$ cat config.mk
export PLATFORM = ihp-sg13g2
export DESIGN_NAME = conv_loop_ctrl
export DESIGN_NICKNAME = d
export VERILOG_FILES = /design/src/rtl/conv_loop_ctrl.sv
export SDC_FILE = /design/constraint.sdc
export NUM_CORES = 1
export LEC_CHECK = 0
export ABC_AREA = 1
export BUFFER_PORTS_ARGS = -buffer_cell sg13g2_buf_2
export CORE_ASPECT_RATIO = 1.1
export CORE_MARGIN = 17
export CORE_UTILIZATION = 51
export DETAILED_ROUTE_END_ITERATION = 16
export PLACE_DENSITY = 0.87
export SLEW_MARGIN = 5
export SYNTH_ARGS = -nofsm -noshare
export SYNTH_HDL_FRONTEND = slang
export SYNTH_SLANG_ARGS = --single-unit
$ cat constraint.sdc
create_clock -name clk -period 1.3 [get_ports clk]
set_input_delay 0.26 -clock clk [delete_from_list [all_inputs] [get_ports clk]]
set_output_delay 0.26 -clock clk [all_outputs]
set_load 0.01 [all_outputs]
$ cat src/rtl/conv_loop_ctrl.sv
// conv_loop_ctrl: six-deep loop sequencer for the convolution address datapath.
// Emits one (i,j,k,m,n,l) tuple per cycle while running and holds it on a stall.
// It also flags accumulator boundaries and padding validity for the MAC stage.
module conv_loop_ctrl #(
  parameter int BYTE            = 8,
  parameter int CONV_DIM_IMG    = 32,
  parameter int CONV_DIM_OUT    = 32,
  parameter int CONV_DIM_KERNEL = 5,
  parameter int CONV_DIM_CH     = 3,
  parameter int CONV_OUT_CH     = 6,
  parameter int STRIDE          = 1,
  parameter int PADDING         = 2
) (
  input  logic            clk,
  input  logic            rst_n,
  input  logic            start,
  input  logic            stall,
  output logic            busy,
  output logic            done,
  output logic            iter_en,
  output logic [BYTE-1:0] i,
  output logic [BYTE-1:0] j,
  output logic [BYTE-1:0] k,
  output logic [BYTE-1:0] m,
  output logic [BYTE-1:0] n,
  output logic [BYTE-1:0] l,
  output logic            acc_clr,
  output logic            acc_last,
  output logic            in_bounds
);

  typedef enum logic [1:0] {IDLE, RUN, DONE} state_t;

  localparam logic [BYTE-1:0] ONE   = BYTE'(1);
  localparam logic [BYTE-1:0] ZERO  = '0;
  localparam logic [BYTE-1:0] L_MAX = BYTE'(CONV_DIM_CH - 1);
  localparam logic [BYTE-1:0] K_MAX = BYTE'(CONV_DIM_KERNEL - 1);
  localparam logic [BYTE-1:0] O_MAX = BYTE'(CONV_DIM_OUT - 1);
  localparam logic [BYTE-1:0] I_MAX = BYTE'(CONV_OUT_CH - 1);

  localparam logic [15:0] STRIDE16 = 16'(STRIDE);
  localparam logic [15:0] PAD16    = 16'(PADDING);
  localparam logic [15:0] IMG16    = 16'(CONV_DIM_IMG);

  state_t          state_q, state_d;
  logic [BYTE-1:0] i_q, j_q, k_q, m_q, n_q, l_q;
  logic [BYTE-1:0] i_d, j_d, k_d, m_d, n_d, l_d;

  logic            wrap_l, wrap_n, wrap_m, wrap_k, wrap_j, wrap_i;
  logic            final_tuple;
  logic            run;
  logic [15:0]     row, col;

  // A padded coordinate is valid only if it falls inside [PADDING, PADDING+IMG).
  // The lower-bound test comes first so the subtraction is only meaningful
  // when it cannot underflow.
  function automatic logic axis_ok(input logic [15:0] pos);
    return (pos >= PAD16) && ((pos - PAD16) < IMG16);
  endfunction

  assign wrap_l      = (l_q == L_MAX);
  assign wrap_n      = (n_q == K_MAX);
  assign wrap_m      = (m_q == K_MAX);
  assign wrap_k      = (k_q == O_MAX);
  assign wrap_j      = (j_q == O_MAX);
  assign wrap_i      = (i_q == I_MAX);
  assign final_tuple = wrap_l && wrap_n && wrap_m && wrap_k && wrap_j && wrap_i;

  // State and index registers; reset aborts any pass without a done pulse.
  always_ff @(posedge clk) begin
    if (!rst_n) begin
      state_q <= IDLE;
      i_q     <= ZERO;
      j_q     <= ZERO;
      k_q     <= ZERO;
      m_q     <= ZERO;
      n_q     <= ZERO;
      l_q     <= ZERO;
    end else begin
      state_q <= state_d;
      i_q     <= i_d;
      j_q     <= j_d;
      k_q     <= k_d;
      m_q     <= m_d;
      n_q     <= n_d;
      l_q     <= l_d;
    end
  end

  // Next state and odometer-style index advance, l innermost through i outermost.
  always_comb begin
    state_d = state_q;
    i_d     = i_q;
    j_d     = j_q;
    k_d     = k_q;
    m_d     = m_q;
    n_d     = n_q;
    l_d     = l_q;
    case (state_q)
      IDLE: begin
        if (start) state_d = RUN;
      end
      RUN: begin
        if (!stall) begin
          if (final_tuple) begin
            state_d = DONE;
            i_d = ZERO;
            j_d = ZERO;
            k_d = ZERO;
            m_d = ZERO;
            n_d = ZERO;
            l_d = ZERO;
          end else begin
            l_d = wrap_l ? ZERO : l_q + ONE;
            if (wrap_l)
              n_d = wrap_n ? ZERO : n_q + ONE;
            if (wrap_l && wrap_n)
              m_d = wrap_m ? ZERO : m_q + ONE;
            if (wrap_l && wrap_n && wrap_m)
              k_d = wrap_k ? ZERO : k_q + ONE;
            if (wrap_l && wrap_n && wrap_m && wrap_k)
              j_d = wrap_j ? ZERO : j_q + ONE;
            if (wrap_l && wrap_n && wrap_m && wrap_k && wrap_j)
              i_d = i_q + ONE;
          end
        end
      end
      DONE: begin
        state_d = IDLE;
      end
      default: begin
        state_d = IDLE;
      end
    endcase
  end

  // Padded input coordinates of the current tuple, in 16 bits so they never wrap.
  always_comb begin
    row = STRIDE16 * 16'(j_q) + 16'(m_q);
    col = STRIDE16 * 16'(k_q) + 16'(n_q);
  end

  assign run       = (state_q == RUN);
  assign busy      = run;
  assign iter_en   = run;
  assign done      = (state_q == DONE);
  assign i         = i_q;
  assign j         = j_q;
  assign k         = k_q;
  assign m         = m_q;
  assign n         = n_q;
  assign l         = l_q;
  assign acc_clr   = run && (m_q == ZERO) && (n_q == ZERO) && (l_q == ZERO);
  assign acc_last  = run && wrap_m && wrap_n && wrap_l;
  assign in_bounds = run && axis_ok(row) && axis_ok(col);

endmodule

After elaboration in Yosys (flattened, before gate mapping)
Cells that the tools add are included.
{ "word_totals": {"reg_bits": 50, "latch_bits": 0, "ram_bits": 0, "mem_bits_ro": 0, "input_bits": 4, "out_inout_bits": 54, "elab_cells": 84, "memories": 0} }
{ "op_classes": {"add_sub_neg": 10, "n_mul": 0, "div": 0, "n_lt_le_gt_ge": 4, "n_eq_ne": 11, "n_shift": 0, "mux": 20, "bitwise": 1, "n_reduce_logical": 31} }
{ "op_table": {"columns": ["op", "count"], "rows": [
  ["8-bit two-way mux", 16],
  ["8-bit by 1-bit adder with 8-bit output (second input constant)", 6],
  ["16-bit by 6-bit < comparator with 1-bit output (second input constant)", 2],
  ["8-bit by 3-bit == test with 1-bit output (second input constant)", 3],
  ["8-bit logical NOT", 3],
  ["9-bit by 2-bit subtractor with 10-bit output (second input constant)", 2],
  ["8-bit by 8-bit adder with 9-bit output", 2],
  ["9-bit by 2-bit greater-or-equal comparator with 1-bit output (second input constant)", 2],
  ["3-bit AND reduction", 6],
  ["8-bit by 5-bit == test with 1-bit output (second input constant)", 2],
  ["1-bit logical AND", 15],
  ["2-bit nonzero test", 5],
  ["8-bit by 2-bit == test with 1-bit output (second input constant)", 1],
  ["2-bit two-way mux", 3],
  ["2-bit inequality test (second input constant)", 3],
  ["2-bit one-hot mux with 2 select lines", 1],
  ["2-bit by 1-bit == test with 1-bit output (second input constant)", 1],
  ["2-bit == test (second input constant)", 1],
  ["2-bit logical NOT", 1],
  ["2-bit AND reduction", 1],
  ["1-bit inverter", 1]
]} }

Longest topological paths before layout
Gate-level depths: netlist of the first run.
{ "logic_depth": {"depth_word": 9, "ltp_mapped": 13, "depth_no_buf": 13} }

Worst setup path after synthesis of the first run
No wires, ideal clock.
{ "synth_timing": {"kind": "flip-flop to flip-flop", "from": "register state_q[0]", "to": "register i_q[2] (netlist: i[2])", "setup_time_ns": 0.120, "t_arrival_ns": 1.206, "required_time_ns": 1.180, "slack_ns": -0.027, "stages_incl_launch_ff": 13, "path_buffers": 0, "synth_period_minus_slack_ns": 1.327, "cell_sequence": "dfrbpq_1 -> inv_4 -> nor2_2 -> inv_2 -> nor2_2 -> nand2_2 -> nor2_2 -> inv_4 -> nor2_2 -> inv_2 -> nor4_2 -> a21oi_1 -> nor2_1"} }
{ "synth_between": {"elab_chain_cells": 2} }
{ "synth_rtl": {"columns": ["element", "line_no", "rtl"], "rows": [
  ["start, declared", "45", "state_t state_q, state_d;"],
  ["start signal, assigned", "80", "state_q <= state_d;"],
  ["2-bit by 1-bit == test with 1-bit output", null, null],
  ["named net busy", "18", "output logic busy,"],
  ["3-bit AND reduction (no line)", null, null],
  ["end signal, assigned", "81", "i_q <= i_d;"],
  ["end, declared", "46", "logic [BYTE-1:0] i_q, j_q, k_q, m_q, n_q, l_q;"]
]} }
The timed path passes the listed nets, and every way through them passes these cells.
A chain may end at the register's enable or synchronous reset.

Final worst setup path of the first run
{ "layout_timing": {"from": "register n_q[1] (netlist: n[1])", "to": "output in_bounds"} }
{ "layout_between": {"elab_chain_cells": 5, "elab_cells_between_ends": 6, "cone_classes": "add/sub: 2; order compare: 2; reduce/logical: 2"} }
{ "layout_rtl": {"columns": ["element", "line_no", "rtl"], "rows": [
  ["start, declared", "46", null],
  ["start signal, assigned", "85", "n_q <= n_d;"],
  ["8-bit by 8-bit adder with 9-bit output *", "140", "col = STRIDE16 * 16'(k_q) + 16'(n_q);"],
  ["9-bit by 2-bit subtractor with 10-bit output", "58", "return (pos >= PAD16) && ((pos - PAD16) < IMG16);"],
  ["16-bit by 6-bit < comparator with 1-bit output", "58", null],
  ["1-bit logical AND *", "58", null],
  ["1-bit logical AND *", "155", "assign in_bounds = run && axis_ok(row) && axis_ok(col);"],
  ["end, declared", "29", "output logic in_bounds"]
]} }
Mark *: on every way between the ends. The rest lies on a longest branch, timed or not.

==> results of run 1 <==
## metrics by stage
stage / hold slack (ns) / TNS (ns) / worst slack (ns) / power (mW)
final: 0.194 / -8.39 / -0.403 / 2.84
after global routing: 0.166 / -12.14 / -0.541 / 2.93
after CTS: 0.194 / -3.09 / -0.273 / 2.82
after detailed placement: 0.304 / -2.40 / -0.142 / 2.21
after global placement: 0.287 / -0.704 / -0.0601 / 2.21
after floorplan: 0.301 / -0.00121 / -0.000713 / 2.17
## sequential cells by signal, summed over array words and instances (netlist names)
signal,flops
i,8
j,8
k,8
l,8
m,8
n,8
state_q,2
## logic make-up after synthesis
group                     share of synthesized area
and+or+nand+nor                               0.376
buffers and inverters                        0.0640
DFF                                           0.443
AOI/OAI and AO/OA                            0.0476
xor gates and xnor gates                     0.0682
other                                       0.00131
## routing by layer
| metal | vias up | wire (um) | global-route usage |
|---|---|---|---|
| Metal1 | 1858 | - | - |
| Metal2 | 1746 | 8480 | 0.290 |
| Metal3 | 251 | 5700 | 0.129 |
| Metal4 | 7 | 1680 | 0.00604 |
| Metal5 | - | 98 | 0 |
## power groups by stage
stage	clock, mW	sequential [mW]	combinational [mW]
6_report	0.639	2.08	0.122
5_1_grt	0.711	2.08	0.134
4_1_cts	0.636	2.08	0.105
3_5_place_dp	0	2.11	0.0983
3_3_place_gp	0	2.11	0.0946
2_1_floorplan	0	2.12	0.0564
## worst paths after layout
path | endpoint | slack, ns | cells past startpoint
worst min-delay path | state_q[0] | 0.19 | 3
worst max-delay path | in_bounds | -0.40 | 13
worst min register to register | i[2] | 0.32 | 2
worst max register to register | j[1] | -0.29 | 13
## area by class of cell
cell class / instances / area [um2] / area share
repair buffers: 219 / 1890 / 0.223
clock inverters: 6 / 32.7 / 0.00386
flip-flops and latches: 50 / 2470 / 0.292
multi-input cells: 304 / 3230 / 0.382
clock buffers: 9 / 131 / 0.0154
tie cells: 50 / 363 / 0.0429
inverters: 54 / 350 / 0.0414
## cells in the final DEF (no fill, tap or decap), drive strengths merged
cell type and count:
nand2 90, and2 5, nand4 3, xnor2 14, nand2b 10, nor3 39
nor4 6, nand3b 3, nor2 66, nor2b 9, and3 2, dfrbpq 50
or2 1, or4 1, o21ai 9, inv 60, nand3 14, tiehi 50
a21oi 20, buf 228, xor2 12
## worst max-delay path, stage by stage, from the launching register on
cell,delay (ns)
dfrbpq_2,0.22
nor2_2,0.05
o21ai_1,0.14
nand2_1,0.09
nand2_2,0.05
buf_1,0.08
xnor2_1,0.10
nand2_2,0.08
nand2b_1,0.14
nand2_2,0.06
nand2_2,0.07
nand2_2,0.04
nor2_2,0.03
buf_2,0.08
## timing repair
action / in CTS / in global routing
gates resized for setup: 94 / 65
setup buffers: 33 / 22
endpoints found under the setup margin: 34 / 45
pin swaps: 36 / 38
==> out/results.tsv, run 1 <==
metric	value	unit
grt ovf	0	
register bit count reported by yosys	50	
worst setup margin	-0.403	ns
# port buffers	57	
synth top area cells	dfrbpq_1 44%, nand2_1 11%, nor2_1 7.7%	
total clock sinks	50	
failing checks	setup timing	
Final Hold Fails	0	
# rows	28	
initial DRC count	337	
Die Span Y	143	um
worst r2r src	n[1]	
Hold Path Class	input port to flip-flop	
Setup crit start kind	flip-flop	
worst hold start	start	
die area	19100	um2
unique cell type count in the Yosys netlist	27	
number of antenna diodes	0	
CTS clock-pin slew for the worst setup and hold paths	0.05	ns
First-pass DRT Iterations	4	
Setup crit end kind	primary output	
RSZ-0062 raised after global routing	yes	
Total Routing Usage GR	0.101	
Critical Path AT	1.44	ns
nets	692	
max-fanout violation count	0	
Synth warnings	1	
cell area power density	336	nW/um2
Die W	133	um
Post-Synthesis Cells	415	
Final Skew	0.00968	ns
starting density of the core	0.529	
Clk pwr share	0.225	
cell taking the most area after synthesis	dfrbpq_1	
vias in the first global route	3426	
Num CTS Buffers	9	
top cell type's share of synthesized area	0.443	
largest net degree at the start of global routing	9	
switching portion of total power	0.160	
Slew HR	0.899	
combinational fraction of design power	0.043	
Inst Count DP	631	
vias	3862	
Final Max Slew Viols	0	
final setup violation count	44	
sequential cell area fraction in the yosys report	0.443	
placed wire-length estimate	10.1	mm
FILL cells	370	
non-filler cells, final	692	
drt drc	0	
# Taps	0	
Worst Max-Slew Pin Slew	0.253	ns
critical path fanouts, max	4	
Root Driver	buf_4	
Core Util, Final	0.809	
Max VDD drop	4.30	mV
Worst Setup SP	n[1]	
top cells by count, synth	86 x nand2_1, 59 x nor2_1, 50 x dfrbpq_1, 49 x inv_1, 37 x nor3_1	
f_max	0.587	GHz
max_cap viols	0	
routed length per placed instance	23.0	um
GP Congestion	0.508	
vias per cell	5.58	
core area	10500	um2
H-tree depth	3	
Avg Inst Size Synth	13.3	um2
Req. time, crit path	1.04	ns
Post-DRT Antenna Nets	0	
final worst-path cycle share	1.31	
first-pass GRT wire length	21.6	mm
num ports	58	
P_int	2.39	mW
status	finished with violations	
min cycle time layout	1.70	ns
Placed Area	7240	um2
WS Path Type	flip-flop to primary output	
Clk Latency, worst-skew pair	0.25	ns
Synth-to-Final Area Change	53.0	%
LEAKAGE	195	nW
design area	8460	um2
most common cell in the netlist	nand2_1	
Psw	0.456	mW
Synth Cell Area	5530	um2
hold buffers post-CTS	0	
CTS Buffer Depth	2	
dominant synthesized flop cell	dfrbpq_1	
CTS tree	built	
sequential share of power	0.732	
antenna violations before repair	0	
total wire length	16.0	mm
fraction of layout cells with a size suffix above 1	0.353	
No activity file was read; power rests on OpenSTA's default activity.
==> run 2, diff against run 1 <==
--- a/config.mk
+++ b/config.mk
@@ -7,7 +7,7 @@
 export LEC_CHECK = 0
 export ABC_AREA = 1
 export BUFFER_PORTS_ARGS = -buffer_cell sg13g2_buf_2
-export CORE_ASPECT_RATIO = 1.1
+export CORE_ASPECT_RATIO = 0.8
 export CORE_MARGIN = 17
 export CORE_UTILIZATION = 51
 export DETAILED_ROUTE_END_ITERATION = 16
==> run 2 against run 1 <==
The run still ends with setup timing unresolved; global-route usage fell by 0.17 points; via count fell by 6.4%; wire length fell by 7.5%; combinational power barely moved; setup slack got worse by 0.0054 ns; utilization fell by 1.4 points; critical path depth fell by 1; first-iteration DRC count fell by 14%; sequential share of layout area rose by 0.32 points; largest cell class unchanged; largest power group unchanged.
==> out/results.tsv, run 2 (synthesis gave the netlist of run 1 again) <==
metric	value	unit
FILL cells	443	
vias per cell	5.33	
Post-DRT Antenna Nets	0	
DR WL Metal3	5.80	mm
Max stage delay cell, worst path	dfrbpq_2	
crit-path leading delay family	simple AND/OR/NAND/NOR gates	
grt ovf	0	
most frequent cells in the layout	113 x buf_1, 82 x buf_2, 54 x nand2_1	
WS Path Type	flip-flop to primary output	
# Taps	0	
Psw	0.445	mW
Max VDD drop	5.73	mV
vias	3616	
Metal4 usage	0.00289	
CTS Buffer Depth	2	
Buf/Inv on CP	2	
worst slack, placed	-0.131	ns
combinational fraction of design power	0.042	
Req. time, crit path	1.04	ns
Clk Latency, worst-skew pair	0.24	ns
sequential share of power	0.735	
Num CTS Buffers	9	
GR Layer Usage Metal2	0.256	
Metal2 WL	7.96	mm
Die Span Y	127	um
failing checks	setup timing	
status	finished with violations	
min cycle time layout	1.71	ns
area taken by multi-input logic gates	3190	um2
Root Driver	buf_4	
setup_tns	-9.08	ns
worst setup path endpoint	in_bounds	
die area	19100	um2
Final Hold Fails	0	
worst hold start	start	
CTS tree	built	
cell area power density	339	nW/um2
Pwr Total	2.84	mW
FF-to-FF path depth	15	
total clock sinks	50	
hold buffers post-CTS	0	
Worst Setup SP	j[0]	
critical path fanouts, max	2	
worst r2r src	n[0]	
First-pass DRT Iterations	4	
non-filler cells, final	679	
commonest non-fill, non-tap cell in the layout	buf_1	
worst hold slack	0.224	ns
Largest stage delay, worst path	0.20	ns
Final Max Slew Viols	0	
Hold Path Class	input port to flip-flop	
drt drc	0	
f_max	0.585	GHz
RSZ-0062 raised after global routing	yes	
total wire length	14.8	mm
nets	679	
largest net degree at the start of global routing	9	
antenna violations before repair	0	
fraction of layout cells with a size suffix above 1	0.352	
Setup crit start kind	flip-flop	
num ports	58	
Top cell by count, worst path	nand2_2	
final worst-path cycle share	1.31	
# port buffers	57	
H-tree depth	3	
routed length per placed instance	21.7	um
Reg area	2470	um2
Synth-to-Final Area Change	51.4	%
LEAKAGE	193	nW
R2R Setup Slk	-0.32	ns
# rows	24	
vias in the first global route	3485	
switching portion of total power	0.157	
max-fanout violation count	0	
max_cap viols	0	
cell depth of the worst setup path	12	
first-pass GRT wire length	21.7	mm
final setup violation count	43	
P_int	2.39	mW
placed wire-length estimate	10.2	mm
starting density of the core	0.525	
initial DRC count	289	
GR Util Metal3	0.149	
gr busiest metal	Metal2	
core area	10500	um2
Critical Path AT	1.45	ns
CTS clock-pin slew for the worst setup and hold paths	0.05	ns
number of antenna diodes	0	
Inst Count DP	628	
Setup crit end kind	primary output	
Slew HR	0.889	
Clk pwr share	0.223	
worst setup margin	-0.409	ns
reg2reg end	m[4]	
Metal4 WL	984	um
Worst Max-Slew Pin Slew	0.280	ns
Final Skew	0.00693	ns
sequence of cells on the critical path	nand2_2 > o21ai_1 > nand2_1 > nand2_2 > xnor2_1 > nand3_1 > nor2_2 > buf_1 > nand2_2 > nand2_2 > nor2_2 > buf_2	
Total Routing Usage GR	0.0990	
GP Congestion	0.534	
Die W	150	um
[run 2: layout make-up]
class | instances | area share
Clock buffer | 9 | 0.0156
Multi-Input combinational cell | 304 | 0.380
Inverter | 54 | 0.0418
Timing Repair Buffer | 206 | 0.220
Tie cell | 50 | 0.0433
Clock inverter | 6 | 0.00390
Sequential cell | 50 | 0.295
[run 2: worst register-to-register path, stage by stage (launching register included)]
cell	delay, ns
dfrbpq_2	0.20
buf_2	0.08
buf_8	0.07
inv_4	0.03
nand2b_1	0.08
nor3_2	0.15
buf_1	0.11
nand2_2	0.07
nor2_2	0.10
buf_2	0.13
nand2_2	0.08
nor2_2	0.09
inv_2	0.06
nor3_2	0.11
and2_1	0.13
nor3_2	0.04
[run 2: worst min-delay path by stage]
stage                 end  slack [ns]  cells after the start
5_1_grt        state_q[0]        0.21                      3
6_report       state_q[0]        0.22                      3
3_5_place_dp         i[2]        0.30                      2
3_3_place_gp         i[2]        0.29                      2
2_1_floorplan        i[2]        0.30                      2
4_1_cts        state_q[0]        0.22                      3
[run 2: power groups by stage]
stage                     Combinational [mW]  Clock, mW  Sequential, mW
after floorplan                       0.0564          0            2.12
after global placement                0.0964          0            2.11
after detailed placement               0.100          0            2.11
after CTS                              0.107      0.639            2.08
after global routing                   0.133      0.702            2.08
final                                  0.120      0.633            2.08
[run 2: routing by layer]
metal / up-vias / share of wire
Metal5: - / 0
Metal4: 0 / 0.067
Metal3: 145 / 0.39
Metal1: 1832 / -
Metal2: 1639 / 0.54
[run 2: metrics by stage]
step	instance area, um2	util
after floorplan	5900	-
after global placement	7230	0.686
after detailed placement	7230	0.686
after CTS	7940	0.753
after global routing	8380	0.795
final	8380	0.795
[run 2: repair_timing]
action / in CTS / in global routing
resized for setup: 78 / 77
pin swaps: 36 / 28
endpoints found under the setup margin: 35 / 44
setup buffers: 29 / 17
==> run 3, diff against run 2 <==
--- a/config.mk
+++ b/config.mk
@@ -8,7 +8,6 @@
 export ABC_AREA = 1
 export BUFFER_PORTS_ARGS = -buffer_cell sg13g2_buf_2
 export CORE_ASPECT_RATIO = 0.8
-export CORE_MARGIN = 17
 export CORE_UTILIZATION = 51
 export DETAILED_ROUTE_END_ITERATION = 16
 export PLACE_DENSITY = 0.87
==> run 3 against run 2 <==
The run still ends with setup timing unresolved; utilization down 0.95 points; largest power group unchanged; critical path type unchanged; wire length is 2.4% lower; sequential share of layout area increased by 0.33 points; combinational power rose by 4%.
==> out/results.tsv, run 3 (synthesis gave the netlist of run 1 again) <==
metric	value	unit
CTS clock-pin slew for the worst setup and hold paths	0.05	ns
nets	682	
Hold Path Class	input port to flip-flop	
Worst Max-Slew Pin Slew	0.281	ns
First-pass DRT Iterations	4	
initial DRC count	265	
worst setup margin	-0.357	ns
number of antenna diodes	0	
final setup violation count	43	
Max VDD drop	15.1	mV
starting density of the core	0.525	
Metal4 WL	894	um
CTS Buffer Depth	2	
Setup crit start kind	flip-flop	
die area	19400	um2
# rows	24	
FILL cells	448	
most frequent cells in the layout	122 x buf_1, 82 x buf_2, 55 x nand2_1	
Num CTS Buffers	9	
antenna violations before repair	0	
# port buffers	57	
Placed Area	7240	um2
area taken by multi-input logic gates	3170	um2
max_cap viols	0	
min cycle time layout	1.66	ns
total clock sinks	50	
vias in the first global route	3383	
WS Path Type	flip-flop to primary output	
critical path fanouts, max	4	
Die W	151	um
CTS tree	built	
Reg area	2470	um2
worst hold slack	0.222	ns
commonest non-fill, non-tap cell in the layout	buf_1	
routed length per placed instance	21.1	um
H-tree depth	3	
fraction of layout cells with a size suffix above 1	0.340	
hold buffers post-CTS	0	
GP Congestion	0.536	
worst slack, placed	-0.194	ns
status	finished with violations	
cell area power density	345	nW/um2
DR WL Metal3	5.77	mm
first-pass GRT wire length	20.9	mm
f_max	0.604	GHz
num ports	58	
Die Span Y	128	um
Synth-to-Final Area Change	49.6	%
failing checks	setup timing	
Clk Latency, worst-skew pair	0.24	ns
grt ovf	0	
total wire length	14.4	mm
placed wire-length estimate	10.3	mm
Setup crit end kind	primary output	
core area	10500	um2
RSZ-0062 raised after global routing	yes	
# Taps	0	
drt drc	0	
Final Hold Fails	0	
max-fanout violation count	0	
Post-DRT Antenna Nets	0	
LEAKAGE	195	nW
Req. time, crit path	1.04	ns
vias per cell	5.24	
design area	8280	um2
vias	3576	
Critical Path AT	1.40	ns
Metal2 WL	7.74	mm
Slew HR	0.888	
final worst-path cycle share	1.27	
Root Driver	buf_4	
largest net degree at the start of global routing	9	
Total Routing Usage GR	0.0950	
Final Max Slew Viols	0	
Pwr Total	2.86	mW
Final Skew	0.00427	ns
[run 3: cell count changes in the layout (fill, tap and decap cells not counted), sizes merged]
cell / change
buf: +4
[run 3: metal layers]
layer / share of wire / up-vias / GRT usage
Metal1: - / 1834 / -
Metal2: 0.54 / 1593 / 0.252
Metal3: 0.40 / 149 / 0.139
Metal4: 0.062 / 0 / 0.00666
Metal5: 0 / - / 0
[run 3: what timing repair did]
| item | CTS | global route |
|---|---|---|
| resized for setup | 89 | 53 |
| endpoints found under the setup margin | 34 | 43 |
| pin swaps | 39 | 45 |
| setup buffers | 24 | 17 |
[run 3: final cells by class]
class	instances	share of cell area
tie	50	0.0438
clock inverter	6	0.00395
sequential	50	0.298
multi-input combinational	304	0.383
inverter	54	0.0412
clock buffer	10	0.0167
timing repair buffer	209	0.213
[run 3: worst paths after layout]
path | slack (ns) | depth (start not counted) | endpoint | from
min reg2reg | 0.31 | 2 | i[2] | i[2]
min | 0.22 | 3 | state_q[0] | start
max | -0.36 | 15 | in_bounds | m[1]
max reg2reg | -0.19 | 14 | i[1] | n[0]
[run 3: metrics by stage]
stage	std cells	setup TNS, ns	util
global route	683	-9.31	0.785
floorplan	464	-0.00121	-
CTS	668	-2.35	0.756
global placement	630	-0.284	0.687
finish	683	-4.82	0.785
detailed placement	630	-1.91	0.687
[run 3: report_power, final]
group	switching, mW	total [mW]	internal [mW]
registers	0.00276	2.08	2.08
logic	0.0811	0.125	0.0440
clock network	0.371	0.649	0.278
[run 3: worst max-delay path, stage by stage (launching register included)]
cell,delay (ns)
dfrbpq_2,0.21
nor2_2,0.08
o21ai_1,0.09
nand2_1,0.06
nand2_2,0.07
nand2_2,0.04
nand2_2,0.06
nand2_2,0.05
nand2_2,0.08
buf_1,0.08
nand2_1,0.04
nand2_1,0.07
nand2_1,0.04
nand2_1,0.05
nor2_1,0.06
buf_2,0.10
